==> src/rtl/fetch_stage.sv <==
// -----------------------------------------------------------------------------
// fetch_stage
// Instruction-fetch stage of the pipelined RV32I core. Owns the program
// counter, presents the word address to the instruction memory and captures
// the returned instruction together with its PC in the IF/ID register.
//
// Per-edge priority: reset > halted > redirect > stall > flush > normal.
//
// Optional feature macro: FETCH_HALT_EN
//   Defined     - fetch stops (halted=1, PC frozen, bubbles issued) on a
//                 normal-capture edge whose PC word index is >= IMEM_DEPTH or
//                 whose fetched word is all zeros. Only reset clears it.
//   Not defined - halted is constant 0 and every word is captured.
// -----------------------------------------------------------------------------
module fetch_stage #(
  parameter logic [31:0] RESET_PC   = 32'h0000_0000,
  parameter int unsigned IMEM_DEPTH = 32'd18
) (
  input  logic        clk,
  input  logic        reset,
  input  logic        stall,
  input  logic        flush,
  input  logic        redirect,
  input  logic [31:0] redirect_target,
  output logic [31:0] imem_addr,
  input  logic [31:0] imem_instr,
  output logic [31:0] if_pc,
  output logic [31:0] id_pc,
  output logic [31:0] id_instr,
  output logic        id_valid,
  output logic        halted
);

  // addi x0,x0,0 -- the instruction carried by a pipeline bubble
  localparam logic [31:0] NOP_INSTR = 32'h0000_0013;

  logic [31:0] pc_q;
  logic [31:0] pc_d;
  logic [31:0] id_pc_q;
  logic [31:0] id_pc_d;
  logic [31:0] id_instr_q;
  logic [31:0] id_instr_d;
  logic        id_valid_q;
  logic        id_valid_d;
  logic        halted_q;
  logic        halted_d;
  logic        halt_hit_s;

`ifdef FETCH_HALT_EN
  // Detect the end of the program: PC past the memory or an all-zero word.
  always_comb begin
    halt_hit_s = 1'b0;
    if (({2'b00, pc_q[31:2]} >= IMEM_DEPTH) || (imem_instr == 32'h0000_0000)) begin
      halt_hit_s = 1'b1;
    end else begin
      halt_hit_s = 1'b0;
    end
  end
`else
  // Without the halt feature fetch never stops on its own.
  assign halt_hit_s = 1'b0;
`endif

  // Next-state selection for the PC, the IF/ID register and the halt flag.
  always_comb begin
    pc_d       = pc_q;
    id_pc_d    = id_pc_q;
    id_instr_d = id_instr_q;
    id_valid_d = id_valid_q;
    halted_d   = halted_q;

    if (halted_q) begin
      // Frozen: everything holds until reset.
      pc_d       = pc_q;
      id_pc_d    = id_pc_q;
      id_instr_d = id_instr_q;
      id_valid_d = id_valid_q;
    end else if (redirect) begin
      // Wins over stall: whatever is stalled lies on the wrong path.
      pc_d       = redirect_target & 32'hFFFF_FFFC;
      id_pc_d    = 32'h0000_0000;
      id_instr_d = NOP_INSTR;
      id_valid_d = 1'b0;
    end else if (stall) begin
      pc_d = pc_q;
      if (flush) begin
        id_pc_d    = 32'h0000_0000;
        id_instr_d = NOP_INSTR;
        id_valid_d = 1'b0;
      end else begin
        id_pc_d    = id_pc_q;
        id_instr_d = id_instr_q;
        id_valid_d = id_valid_q;
      end
    end else if (flush) begin
      pc_d       = pc_q + 32'd4;
      id_pc_d    = 32'h0000_0000;
      id_instr_d = NOP_INSTR;
      id_valid_d = 1'b0;
    end else if (halt_hit_s) begin
      // Do not capture the offending word; park the PC on it.
      pc_d       = pc_q;
      id_pc_d    = 32'h0000_0000;
      id_instr_d = NOP_INSTR;
      id_valid_d = 1'b0;
      halted_d   = 1'b1;
    end else begin
      // Normal capture; PC wraps modulo 2^32.
      pc_d       = pc_q + 32'd4;
      id_pc_d    = pc_q;
      id_instr_d = imem_instr;
      id_valid_d = 1'b1;
    end
  end

  // State registers with synchronous active-high reset.
  always_ff @(posedge clk) begin
    if (reset) begin
      pc_q       <= RESET_PC;
      id_pc_q    <= 32'h0000_0000;
      id_instr_q <= NOP_INSTR;
      id_valid_q <= 1'b0;
      halted_q   <= 1'b0;
    end else begin
      pc_q       <= pc_d;
      id_pc_q    <= id_pc_d;
      id_instr_q <= id_instr_d;
      id_valid_q <= id_valid_d;
      halted_q   <= halted_d;
    end
  end

  // The memory address depends only on the PC register, never on the controls.
  assign imem_addr = {2'b00, pc_q[31:2]};
  assign if_pc     = pc_q;
  assign id_pc     = id_pc_q;
  assign id_instr  = id_instr_q;
  assign id_valid  = id_valid_q;
  assign halted    = halted_q;

endmodule

==> config.mk <==
export PLATFORM = asap7
export DESIGN_NAME = fetch_stage
export DESIGN_NICKNAME = d
export VERILOG_FILES = /design/src/rtl/fetch_stage.sv
export SDC_FILE = /design/constraint.sdc
export NUM_CORES = 1
export LEC_CHECK = 0
export ABC_AREA = 1
export BUFFER_PORTS_ARGS = -buffer_cell BUFx2_ASAP7_75t_R
export CAP_MARGIN = 25
export CORE_AREA = 1 1 15.8 16
export CORNER = TC
export CTS_CLUSTER_SIZE = 16
export DETAILED_ROUTE_END_ITERATION = 10
export DIE_AREA = 0 0 16.8 17
export GPL_TIMING_DRIVEN = 0
export PLACE_DENSITY = 0.57
export REMOVE_ABC_BUFFERS = 1
export SETUP_SLACK_MARGIN = 2.0
export SLEW_MARGIN = 25
export SYNTH_ARGS = -nofsm -noshare
export SYNTH_HDL_FRONTEND = slang
export SYNTH_SLANG_ARGS = --single-unit
==> constraint.sdc <==
# times in ps, capacitances in fF
create_clock -name clk -period 610 [get_ports clk]
set_input_delay 91.5 -clock clk [delete_from_list [all_inputs] [get_ports clk]]
set_output_delay 91.5 -clock clk [all_outputs]
set_load 3 [all_outputs]
==> flow_summary_export.csv, run 1 <==
group,metric,value,unit
sta,grt_setup_unrepaired,"false",
worst_hold_path,hold_path_depth,3,
floorplan,start_util,34.17,%
worst_hold_path,hp-class,"input pin to register",
clock_network,cts_made_buffers,9,
layout,nets,850,
sta,fin_crit_sh,56.83,%
floorplan,die_w,16.80,um
clock_network,cts.sinks,93,
drt,wl,1.784,mm
clock_network,ctsHoldBuffers,0,
sta,clock-skew-final,4.778,ps
worst_setup_path,cp-end-kind,"register",
power_and_ir_drop,power_density,4047,nW/um^2
sta,setup_slack,263.3,ps
clock_network,cts_tree,"done",
sta,setup_viol,0,
place,dpl_cell_area,88.79,sq um
grt,grt_usage,7.502,%
layout,final.fill_count,1201,
synthesis,avgSynthCellArea,0.1176,sq um
grt,gr-total-overflow,0,
sta,worst_pin_slew,189.4,ps
synthesis,ys_seq_area_share,36.26,%
power_and_ir_drop,vdd_drop_max,1.265,mV
sta,period_needed,346.7,ps
layout,finalNonFillerCells,896,
drt,vias,5637,
drt,drtIter0Drc,123,
worst_setup_path,crit_arrival,410,ps
clock_network,clk_root_buffer_cell,"BUFx4",
power_and_ir_drop,leakage,0.08162,uW
place,portBuffers,189,
sta,hold_viol,0,
clock_network,cts_setup_buffers,0,
outcome,status,"finished clean",
sta,slew_headroom,40.82,%
drt,wire_per_inst,1.991,um
worst_setup_path,reg2reg_depth,8,
layout,drive_gt1_share,40.20,%
run,maxCapViolCount,0,
synthesis,synthTopCellsByArea,"DFFHQNx1 36%, AO32x1 9.7%, AND2x2 8.1%",
synthesis,synth_cell_types,26,
worst_setup_path,worstPathRequired,673,ps
sta,finalMaxSlewViolations,0,
drt,firstDrtPassIters,4,
place,gp_congestion,0.5474,
clock_network,clk_pin_slew,31,ps
grt,grt_pass1_vias,5433,
floorplan,io_pins,199,
sta,fmax,2885,MHz
grt,grt_pass1_wl,2.732,mm
layout,num_antenna_cells,0,
layout,final_cell_area,90.47,sq um
grt,grt_max_degree,63,
layout,synthToLayoutAreaGrowth,20.96,%
worst_setup_path,path_class,"input pin to register",
floorplan,fp-row-count,55,
synthesis,ys_warn_count,1,
clock_network,clockBufferDepth,2,
synthesis,synth-seq-cells,93,
floorplan,die_h,17,um
layout,post-route-util,41.33,%
place,pre_cts_ws,195.5,ps
synthesis,netlist_area,74.80,sq um
worst_setup_path,cp_max_fo,62,
worst_setup_path,startpoint_type,"input pin",
clock_network,ctsResizeCount,0,
clock_network,insertion_delay,67,ps
drt,routed_via_density,6.291,
place,placedCellCount,880,
place,hpwl,1.365,mm
clock_network,htreeDepth,3,
synthesis,yosysTopAreaCell,"DFFHQNx1",
synthesis,yosysTopAreaCellShare,36.26,%
synthesis,syn-instance-count,636,
drt,drc,0,
floorplan,core,218.9,sq um
drt,antenna_left,0,
floorplan,dieArea,285.6,sq um
==> layout by cell type, fill, tap and decap left out, types with 3 or more instances in the layout <==
cell type / Yosys / layout
BUFx4: 0 / 9
TIELOx1: 1 / 7
AO32x1: 62 / 62
NOR2x2: 3 / 3
INVx2: 3 / 5
AO22x1: 3 / 3
AND2x2: 69 / 69
NAND2x2: 3 / 3
NAND2x1: 58 / 58
INVx1: 114 / 112
AOI21x1: 28 / 28
OA21x2: 13 / 13
NAND3x1: 11 / 11
AO21x1: 5 / 5
AOI22x1: 23 / 23
BUFx2: 69 / 190
DFFHQNx1: 93 / 93
BUFx6f: 3 / 10
OAI21x1: 11 / 11
OR3x1: 3 / 3
AND3x1: 5 / 5
NOR2x1: 47 / 47
==> through the flow <==
stage / TNS (ps) / hold slack [ps] / power, uW
3_5_place_dp: 0 / 68.86 / 266.3
2_1_floorplan: 0 / 67.16 / 236.4
3_3_place_gp: -425.5 / 67.95 / 262.4
6_report: 0 / 43.59 / 366.2
4_1_cts: 0 / 40.73 / 369.8
5_1_grt: 0 / 39.21 / 377.9
==> sequential cells by signal, indices dropped and copies added (netlist names) <==
name and cells:
id_instr 32, id_pc 30, id_valid 1, if_pc 30
==> cells in the mapped netlist (all sizes together) <==
cell / instances
NOR3: 1
AOI22: 23
AOI21: 28
AO22: 3
NOR2: 50
TIELO: 1
NAND2: 61
INV: 117
BUF: 75
OR3: 3
OA21: 13
AO21: 5
DFFHQN: 93
XOR2: 2
AO32: 62
OA211: 2
AOI211: 1
OAI21: 11
AND3: 5
AND2: 69
NAND3: 11
==> kinds of logic (layout without fill, tap and decap cells) <==
kind of cell    count (synthesis)  count (layout)  synth area share, %
buf+inv                       192             336                14.56
flops                          93              93                36.26
simple gates                  200             200                25.03
other cells                     1               7              0.05848
compound gates                148             148                23.66
xor+xnor                        2               2               0.4288
==> metal layers <==
metal	routed length (um)	global-route usage [%]	up-vias	share of wire (%)
M5	112	3.244	0	6.3
M2	701	15.96	2908	39
M3	755	13.46	297	42
M1	-	-	2322	-
M7	0	0	-	0
M4	214	4.482	110	12
M6	0	0	0	0
==> critical path: stages <==
cell and delay [ps]:
BUFx2 80, NOR2x1 38, AND2x2 81, AO32x1 63
AND2x2 20
==> where the power goes <==
part	switching (uW)	internal, uW	total (uW)
sequential	5.51	185	191
clock	66.8	41.7	109
combinational	39.1	27.8	67.0
total	111	255	366
==> layout make-up <==
cell class	count	area, sq um	share of cell area, %
clock inverter	4	0.3645	0.4029
inverter	117	5.190	5.737
clock buffer	12	1.312	1.450
sequential	93	27.12	29.98
timing repair buffer	203	16.23	17.94
tie	7	0.3062	0.3384
multi-input combinational	350	36.74	40.61
tap	110	3.208	3.546
==> final timing paths <==
path | from | to | slack [ps]
max | redirect | id_pc[23]$_SDFFE_PP0P_ | 263
min | redirect_target[16] | if_pc[16]$_SDFFE_PP0P_ | 44
max reg2reg | if_pc[2]$_SDFFE_PP0P_ | if_pc[29]$_SDFFE_PP0P_ | 340
min reg2reg | id_instr[1]$_SDFFE_PP1P_ | id_instr[1]$_SDFFE_PP1P_ | 68
(Power assumes the default switching activity.)
==> run 2: changes to the inputs <==
--- a/config.mk
+++ b/config.mk
@@ -5,16 +5,16 @@
 export SDC_FILE = /design/constraint.sdc
 export NUM_CORES = 1
 export LEC_CHECK = 0
-export ABC_AREA = 1
+export ABC_AREA = 0
 export BUFFER_PORTS_ARGS = -buffer_cell BUFx2_ASAP7_75t_R
 export CAP_MARGIN = 25
-export CORE_AREA = 1 1 15.8 16
+export CORE_AREA = 1 1 15.2 15.4
 export CORNER = TC
 export CTS_CLUSTER_SIZE = 16
 export DETAILED_ROUTE_END_ITERATION = 10
-export DIE_AREA = 0 0 16.8 17
+export DIE_AREA = 0 0 16.2 16.4
 export GPL_TIMING_DRIVEN = 0
-export PLACE_DENSITY = 0.57
+export PLACE_DENSITY = 0.6
 export REMOVE_ABC_BUFFERS = 1
 export SETUP_SLACK_MARGIN = 2.0
 export SLEW_MARGIN = 25
==> constraint.sdc (replaced) <==
# times in ps, capacitances in fF
create_clock -name clk -period 305 [get_ports clk]
set_input_delay 45.75 -clock clk [delete_from_list [all_inputs] [get_ports clk]]
set_output_delay 45.75 -clock clk [all_outputs]
set_load 3 [all_outputs]
==> run 2 against run 1 <==
Final cell count shrank 7.3%. Wire length decreased by 3.9%. Hold slack worse by 37 ps. Clock power increased by 100%. Via count is 1.3% lower. Global-route usage rose by 0.15 points. Setup slack got worse by 250 ps. Largest power group unchanged.
==> flow_summary_export.csv, run 2 <==
group,metric,value,unit
outcome,status,"finished clean",
floorplan,io_pins,199,
synthesis,syn-instance-count,571,
drt,drtIter0Drc,148,
sta,clock-skew-final,5.188,ps
synthesis,synthTopCellsByArea,"DFFHQNx1 39%, AO22x1 12%, AND2x2 9.3%",
clock_network,insertion_delay,68,ps
drt,wl_m2,678,um
clock_network,clockBufferDepth,2,
worst_setup_path,cp_num_buf_inv,1,
sta,slew_headroom,64.44,%
worst_setup_path,worstSetupStartpoint,"if_pc[2]$_SDFFE_PP0P_",
layout,drive_gt1_share,45.79,%
sta,finalMaxSlewViolations,0,
power_and_ir_drop,clkPwrFrac,30.2,%
power_and_ir_drop,power_density,8458,nW/um^2
synthesis,synth-seq-cells,93,
grt,grt_max_degree,44,
clock_network,cts.sinks,93,
power_and_ir_drop,combinationalPowerShare,16.7,%
worst_hold_path,hp-class,"input pin to register",
worst_setup_path,crit_slowest_cell,"DFFHQNx1",
synthesis,ys_seq_area_share,39.08,%
power_and_ir_drop,p_int,508.9,uW
clock_network,cts_tree,"done",
layout,layout_common_cells,"192 x BUFx2, 99 x INVx1, 93 x DFFHQNx1",
synthesis,yosysTopAreaCellShare,39.08,%
drt,vias,5563,
sta,hold_viol,0,
grt,grt_pass1_wl,2.621,mm
drt,wl_m3,774,um
synthesis,dominantRegCellSynth,"DFFHQNx1",
worst_setup_path,cp_cell_sequence,"OR4x1 -> OR4x2 -> BUFx6f -> XNOR2x2 -> AO22x1",
drt,firstDrtPassIters,4,
synthesis,netlist_area,69.39,sq um
layout,num_antenna_cells,0,
drt,wl,1.714,mm
worst_setup_path,cp-end-kind,"register",
layout,final_common_cell,"BUFx2",
worst_hold_path,min_from,"redirect_target[2]",
synthesis,avgSynthCellArea,0.1215,sq um
sta,grt_setup_unrepaired,"false",
layout,final.fill_count,1040,
grt,gr-total-overflow,0,
worst_setup_path,worstPathRequired,360,ps
grt,grt_pass1_vias,5303,
floorplan,die_w,16.20,um
worst_setup_path,critical-path-max-stage-delay,77,ps
floorplan,dieArea,265.7,sq um
synthesis,ys_warn_count,1,
clock_network,htreeDepth,3,
worst_setup_path,reg2reg_from,"if_pc[2]$_SDFFE_PP0P_",
synthesis,yosys-top-cells-count,"100 x INVx1, 93 x DFFHQNx1, 74 x AND2x2, 70 x BUFx2, 63 x AO22x1",
floorplan,fp-row-count,53,
sta,setup_slack,10.75,ps
power_and_ir_drop,switching_share,29.51,%
clock_network,cts_made_buffers,9,
drt,highest_layer,"M5",
place,pre_cts_ws,-122.9,ps
floorplan,die_h,16.40,um
worst_setup_path,cpLargestDelayFamily,"simple AND/OR/NAND/NOR gates",
floorplan,core,202.5,sq um
sta,fin_crit_sh,96.47,%
worst_setup_path,startpoint_type,"register",
worst_setup_path,crit_arrival,349,ps
layout,nets,789,
sta,fmax,3398,MHz
layout,synthToLayoutAreaGrowth,23.05,%
sta,worst_pin_slew,113.8,ps
drt,route.m4.wl,161,um
clock_network,clk_root_buffer_cell,"BUFx4",
clock_network,clk_pin_slew,30,ps
place,hpwl,1.293,mm
drt,drc,0,
power_and_ir_drop,power_switching,213.1,uW
place,portBuffers,189,
synthesis,async_reset_ff_share,0,%
power_and_ir_drop,power,722.2,uW
grt,grt_usage,7.654,%
sta,period_needed,294.2,ps
floorplan,start_util,34.27,%
power_and_ir_drop,seq_power_share,53.1,%
power_and_ir_drop,vdd_drop_max,2.783,mV
place,gp_congestion,0.5450,
synthesis,yosysTopAreaCell,"DFFHQNx1",
layout,largest_register_ff_count,32,
sta,setup_tns,0,ps
sta,setup_viol,0,
drt,antenna_left,0,
worst_setup_path,cp_max_fo,8,
run,maxCapViolCount,0,
synthesis,synth_cell_types,30,
drt,routed_via_density,6.694,
drt,wire_per_inst,2.063,um
power_and_ir_drop,leakage,0.07935,uW
synthesis,yosysMostFrequentCell,"INVx1",
worst_setup_path,path_class,"register to register",
==> run 2: cell count changes in the layout (fill, tap and decap cells not counted), sizes merged, moves of 10 or more <==
cell   before  now
AO22        3   63
AO32       62   14
AOI21      28    1
AO21        5   18
NAND2      61    6
INV       121  105
NOR2       50    5
OA21       13    3
AND3        5   18
NAND3      11    0
AOI22      23    2
OR2         0   16
OR4         0   22
OR3         3   15
==> run 2: logic make-up (layout without fill, tap and decap cells) <==
family	after synthesis	after routing	synth area share, %
other cells	1	7	0.06304
xor+xnor	7	7	1.618
flops	93	93	39.08
simple gates	168	168	22.25
compound gates	128	128	22.69
buf+inv	174	322	14.29
==> run 2: cell type report <==
type	count	area, sq um	area share (%)
flip-flops and latches	93	27.12	31.76
tie cells	7	0.3062	0.3586
multi-input cells	303	32.34	37.88
inverters	101	4.520	5.294
well taps	106	3.091	3.620
repair buffers	205	16.07	18.82
clock inverters	5	0.6998	0.8197
clock buffers	11	1.239	1.452
==> run 2: final timing paths <==
| kind | endpoint | slack (ps) | cells after the start |
|---|---|---|---|
| hold / removal | if_pc[2]$_SDFFE_PP0P_ | 6 | 2 |
| hold reg to reg | id_instr[0]$_SDFFE_PP1P_ | 67 | 2 |
| setup / recovery | if_pc[18]$_SDFFE_PP0P_ | 11 | 5 |
| setup reg to reg | if_pc[18]$_SDFFE_PP0P_ | 11 | 5 |
==> run 2: timing repair <==
action,4_1_cts,5_1_grt
setup buffers,3,0
hold endpoints to repair,2,1
pin swaps,1,0
resized for setup,6,1
endpoints found under the setup margin,51,21
hold buffers,3,1
==> run 2: power groups by stage <==
| stage | sequential [uW] | combinational (uW) | clock (uW) |
|---|---|---|---|
| after floorplan | 397 | 68.5 | 0 |
| after global placement | 399 | 115 | 0 |
| after detailed placement | 399 | 120 | 0 |
| after CTS | 383 | 121 | 224 |
| after global routing | 384 | 126 | 235 |
| final | 383 | 120 | 218 |
==> run 2: routing by layer <==
layer,vias up,GRT usage (%)
M1,2173,-
M2,2925,16.83
M3,351,14.82
M4,114,3.086
M5,0,2.761
M6,0,0
M7,-,0
==> run 2: metrics by stage <==
stage	util [%]	cells	hold WS, ps	area [sq um]
after floorplan	-	504	41.08	64.17
final	42.17	831	6.428	85.38
after CTS	42.13	830	0.1210	85.29
after global routing	42.17	831	2.011	85.38
after global placement	40.03	799	67.85	81.04
after detailed placement	40.83	808	67.74	82.67
==> run 3: changes to the inputs <==
--- a/config.mk
+++ b/config.mk
@@ -14,7 +14,8 @@
 export DETAILED_ROUTE_END_ITERATION = 10
 export DIE_AREA = 0 0 16.2 16.4
 export GPL_TIMING_DRIVEN = 0
-export PLACE_DENSITY = 0.6
+export PLACE_DENSITY = 0.58
+export RECOVER_POWER = 25
 export REMOVE_ABC_BUFFERS = 1
 export SETUP_SLACK_MARGIN = 2.0
 export SLEW_MARGIN = 25
==> constraint.sdc (replaced) <==
# times in ps, capacitances in fF
create_clock -name clk -period 323 [get_ports clk]
set_input_delay 48.45 -clock clk [delete_from_list [all_inputs] [get_ports clk]]
set_output_delay 48.45 -clock clk [all_outputs]
set_load 3 [all_outputs]
==> run 3 against run 2 <==
Global-route usage rose by 0.079 points. Cell area is 0.24% higher. Register-to-register slack better by 17 ps. Setup slack lost 2.4 ps. First-iteration DRC count down 34%. Sequential share of layout area is 0.076 points lower. Largest power group unchanged.
==> flow_summary_export.csv, run 3 (same netlist as run 2, synthesis figures left out) <==
group,metric,value,unit
clock_network,clk_root_buffer_cell,"BUFx4",
layout,synthToLayoutAreaGrowth,23.35,%
grt,grt_max_degree,48,
sta,period_needed,314.6,ps
layout,num_antenna_cells,0,
power_and_ir_drop,power_density,8770,nW/um^2
floorplan,core,202.5,sq um
worst_setup_path,r2r-end,"if_pc[18]$_SDFFE_PP0P_",
worst_hold_path,hp-class,"input pin to register",
worst_setup_path,rrSetupSlack,27,ps
worst_setup_path,cp_num_buf_inv,5,
floorplan,io_pins,199,
worst_hold_path,hold_end,"if_pc[29]$_SDFFE_PP0P_",
grt,gr-total-overflow,0,
floorplan,die_h,16.40,um
worst_setup_path,cpLargestDelayFamily,"buffers and inverters",
grt,grt_usage,7.733,%
worst_setup_path,crit_path_frequent_cell,"BUFx6f",
floorplan,fp-row-count,53,
clock_network,insertion_delay,66,ps
layout,final_common_cell,"BUFx2",
clock_network,clockBufferDepth,2,
drt,wl_m2,707,um
drt,drtIter0Drc,97,
worst_setup_path,cp_max_fo,35,
sta,clock-skew-final,4.967,ps
sta,slew_headroom,51.72,%
clock_network,cts_tree,"done",
clock_network,htreeDepth,3,
sta,hold_viol,0,
worst_setup_path,startpoint_type,"input pin",
place,pre_cts_ws,-101.7,ps
drt,firstDrtPassIters,4,
worst_hold_path,min_from,"redirect_target[29]",
worst_setup_path,crit_arrival,368,ps
worst_setup_path,worstPathRequired,377,ps
clock_network,cts_made_buffers,9,
floorplan,die_w,16.20,um
drt,drc,0,
run,maxCapViolCount,0,
worst_setup_path,path_class,"input pin to register",
worst_setup_path,critical-path-max-stage-delay,60,ps
outcome,status,"finished clean",
layout,nets,786,
worst_setup_path,cp_cell_sequence,"BUFx2 -> INVx5 -> AND3x2 -> BUFx6f -> BUFx6f -> BUFx6f -> AO22x1 -> AND2x2",
place,hpwl,1.289,mm
layout,finalNonFillerCells,828,
layout,layout_common_cells,"191 x BUFx2, 99 x INVx1, 93 x DFFHQNx1",
place,gp_congestion,0.5286,
sta,setup_slack,8.356,ps
layout,largest_register_ff_count,32,
clock_network,cts.sinks,93,
drt,wl_m3,769,um
drt,highest_layer,"M5",
drt,routed_via_density,6.653,
sta,fin_crit_sh,97.41,%
drt,antenna_left,0,
place,dpl_cell_area,82.55,sq um
drt,route.m4.wl,156,um
sta,fmax,3178,MHz
grt,grt_pass1_vias,5311,
sta,setup_viol,0,
drt,wl,1.732,mm
sta,worst_pin_slew,154.5,ps
drt,wire_per_inst,2.092,um
worst_hold_path,hold_path_depth,3,
layout,drive_gt1_share,45.57,%
sta,finalMaxSlewViolations,0,
power_and_ir_drop,leakage,0.08034,uW
worst_setup_path,reg2reg_from,"if_pc[2]$_SDFFE_PP0P_",
drt,vias,5509,
layout,final.fill_count,1063,
power_and_ir_drop,vdd_drop_max,2.918,mV
floorplan,dieArea,265.7,sq um
clock_network,clk_pin_slew,30,ps
floorplan,start_util,34.27,%
sta,grt_setup_unrepaired,"false",
worst_setup_path,cp-end-kind,"register",
worst_setup_path,reg2reg_depth,5,
layout,final_cell_area,85.58,sq um
place,placedCellCount,808,
grt,grt_pass1_wl,2.642,mm
place,portBuffers,189,
worst_setup_path,crit_slowest_cell,"AND3x2",
run 3: cell count changes in the layout (fill, tap and decap cells not counted), sizes merged:
cell     delta
CKINVDC     -1
INV         -2
run 3: worst max-delay path by stage:
stage,start,to,depth (start not counted)
floorplan,reset,if_pc[30]$_SDFFE_PP0P_,3
global placement,redirect,id_instr[22]$_SDFFE_PP0P_,5
detailed placement,redirect,id_instr[25]$_SDFFE_PP0P_,8
CTS,redirect,id_pc[15]$_SDFFE_PP0P_,8
global route,redirect,id_pc[7]$_SDFFE_PP0P_,8
finish,redirect,id_pc[7]$_SDFFE_PP0P_,8
run 3: layout make-up:
cell class / instances / area [sq um] / area share, %
Multi-Input combinational cell: 303 / 32.34 / 37.79
Clock buffer: 14 / 2.377 / 2.777
Sequential cell: 93 / 27.12 / 31.69
Inverter: 101 / 4.505 / 5.264
Tap cell: 106 / 3.091 / 3.612
Tie cell: 7 / 0.3062 / 0.3578
Clock inverter: 2 / 0.1750 / 0.2044
Timing Repair Buffer: 202 / 15.67 / 18.31
run 3: worst min-delay path: cells and delay by family:
family,cells,cell delay [ps]
compound gates,2,23
buf+inv,1,16
run 3: where the power goes:
group          internal [uW]  leakage (uW)  switching [uW]
registers                350        0.0206            12.0
clock network            152       0.00356             125
logic                   51.1        0.0562            61.0
run 3: per-layer routing:
layer	GRT usage (%)	up-vias
M4	2.348	105
M6	0	0
M2	17.79	2886
M5	3.041	0
M1	-	2167
M7	0	-
M3	14.71	351
run 3: per-stage QoR:
| step | hold WS [ps] | utilization, % | total power [uW] | setup TNS [ps] |
|---|---|---|---|---|
| 6_report | 4.783 | 42.27 | 750.6 | 0 |
| 5_1_grt | 0.3444 | 42.27 | 771.0 | 0 |
| 4_1_cts | 1.782 | 42.06 | 756.2 | 0 |
| 3_5_place_dp | 68.22 | 40.77 | 489.1 | -4423 |
| 3_3_place_gp | 67.78 | 40.03 | 485.0 | -12955 |
| 2_1_floorplan | 43.78 | - | 439.4 | -17.00 |
run 3: what timing repair did:
| action | in CTS | in global routing |
|---|---|---|
| pin swaps | 0 | 1 |
| endpoints found under the setup margin | 47 | 26 |
| cloned | 0 | 0 |
| gates resized for setup | 4 | 1 |
| setup buffers | 0 | 4 |
| hold buffers | 0 | 0 |
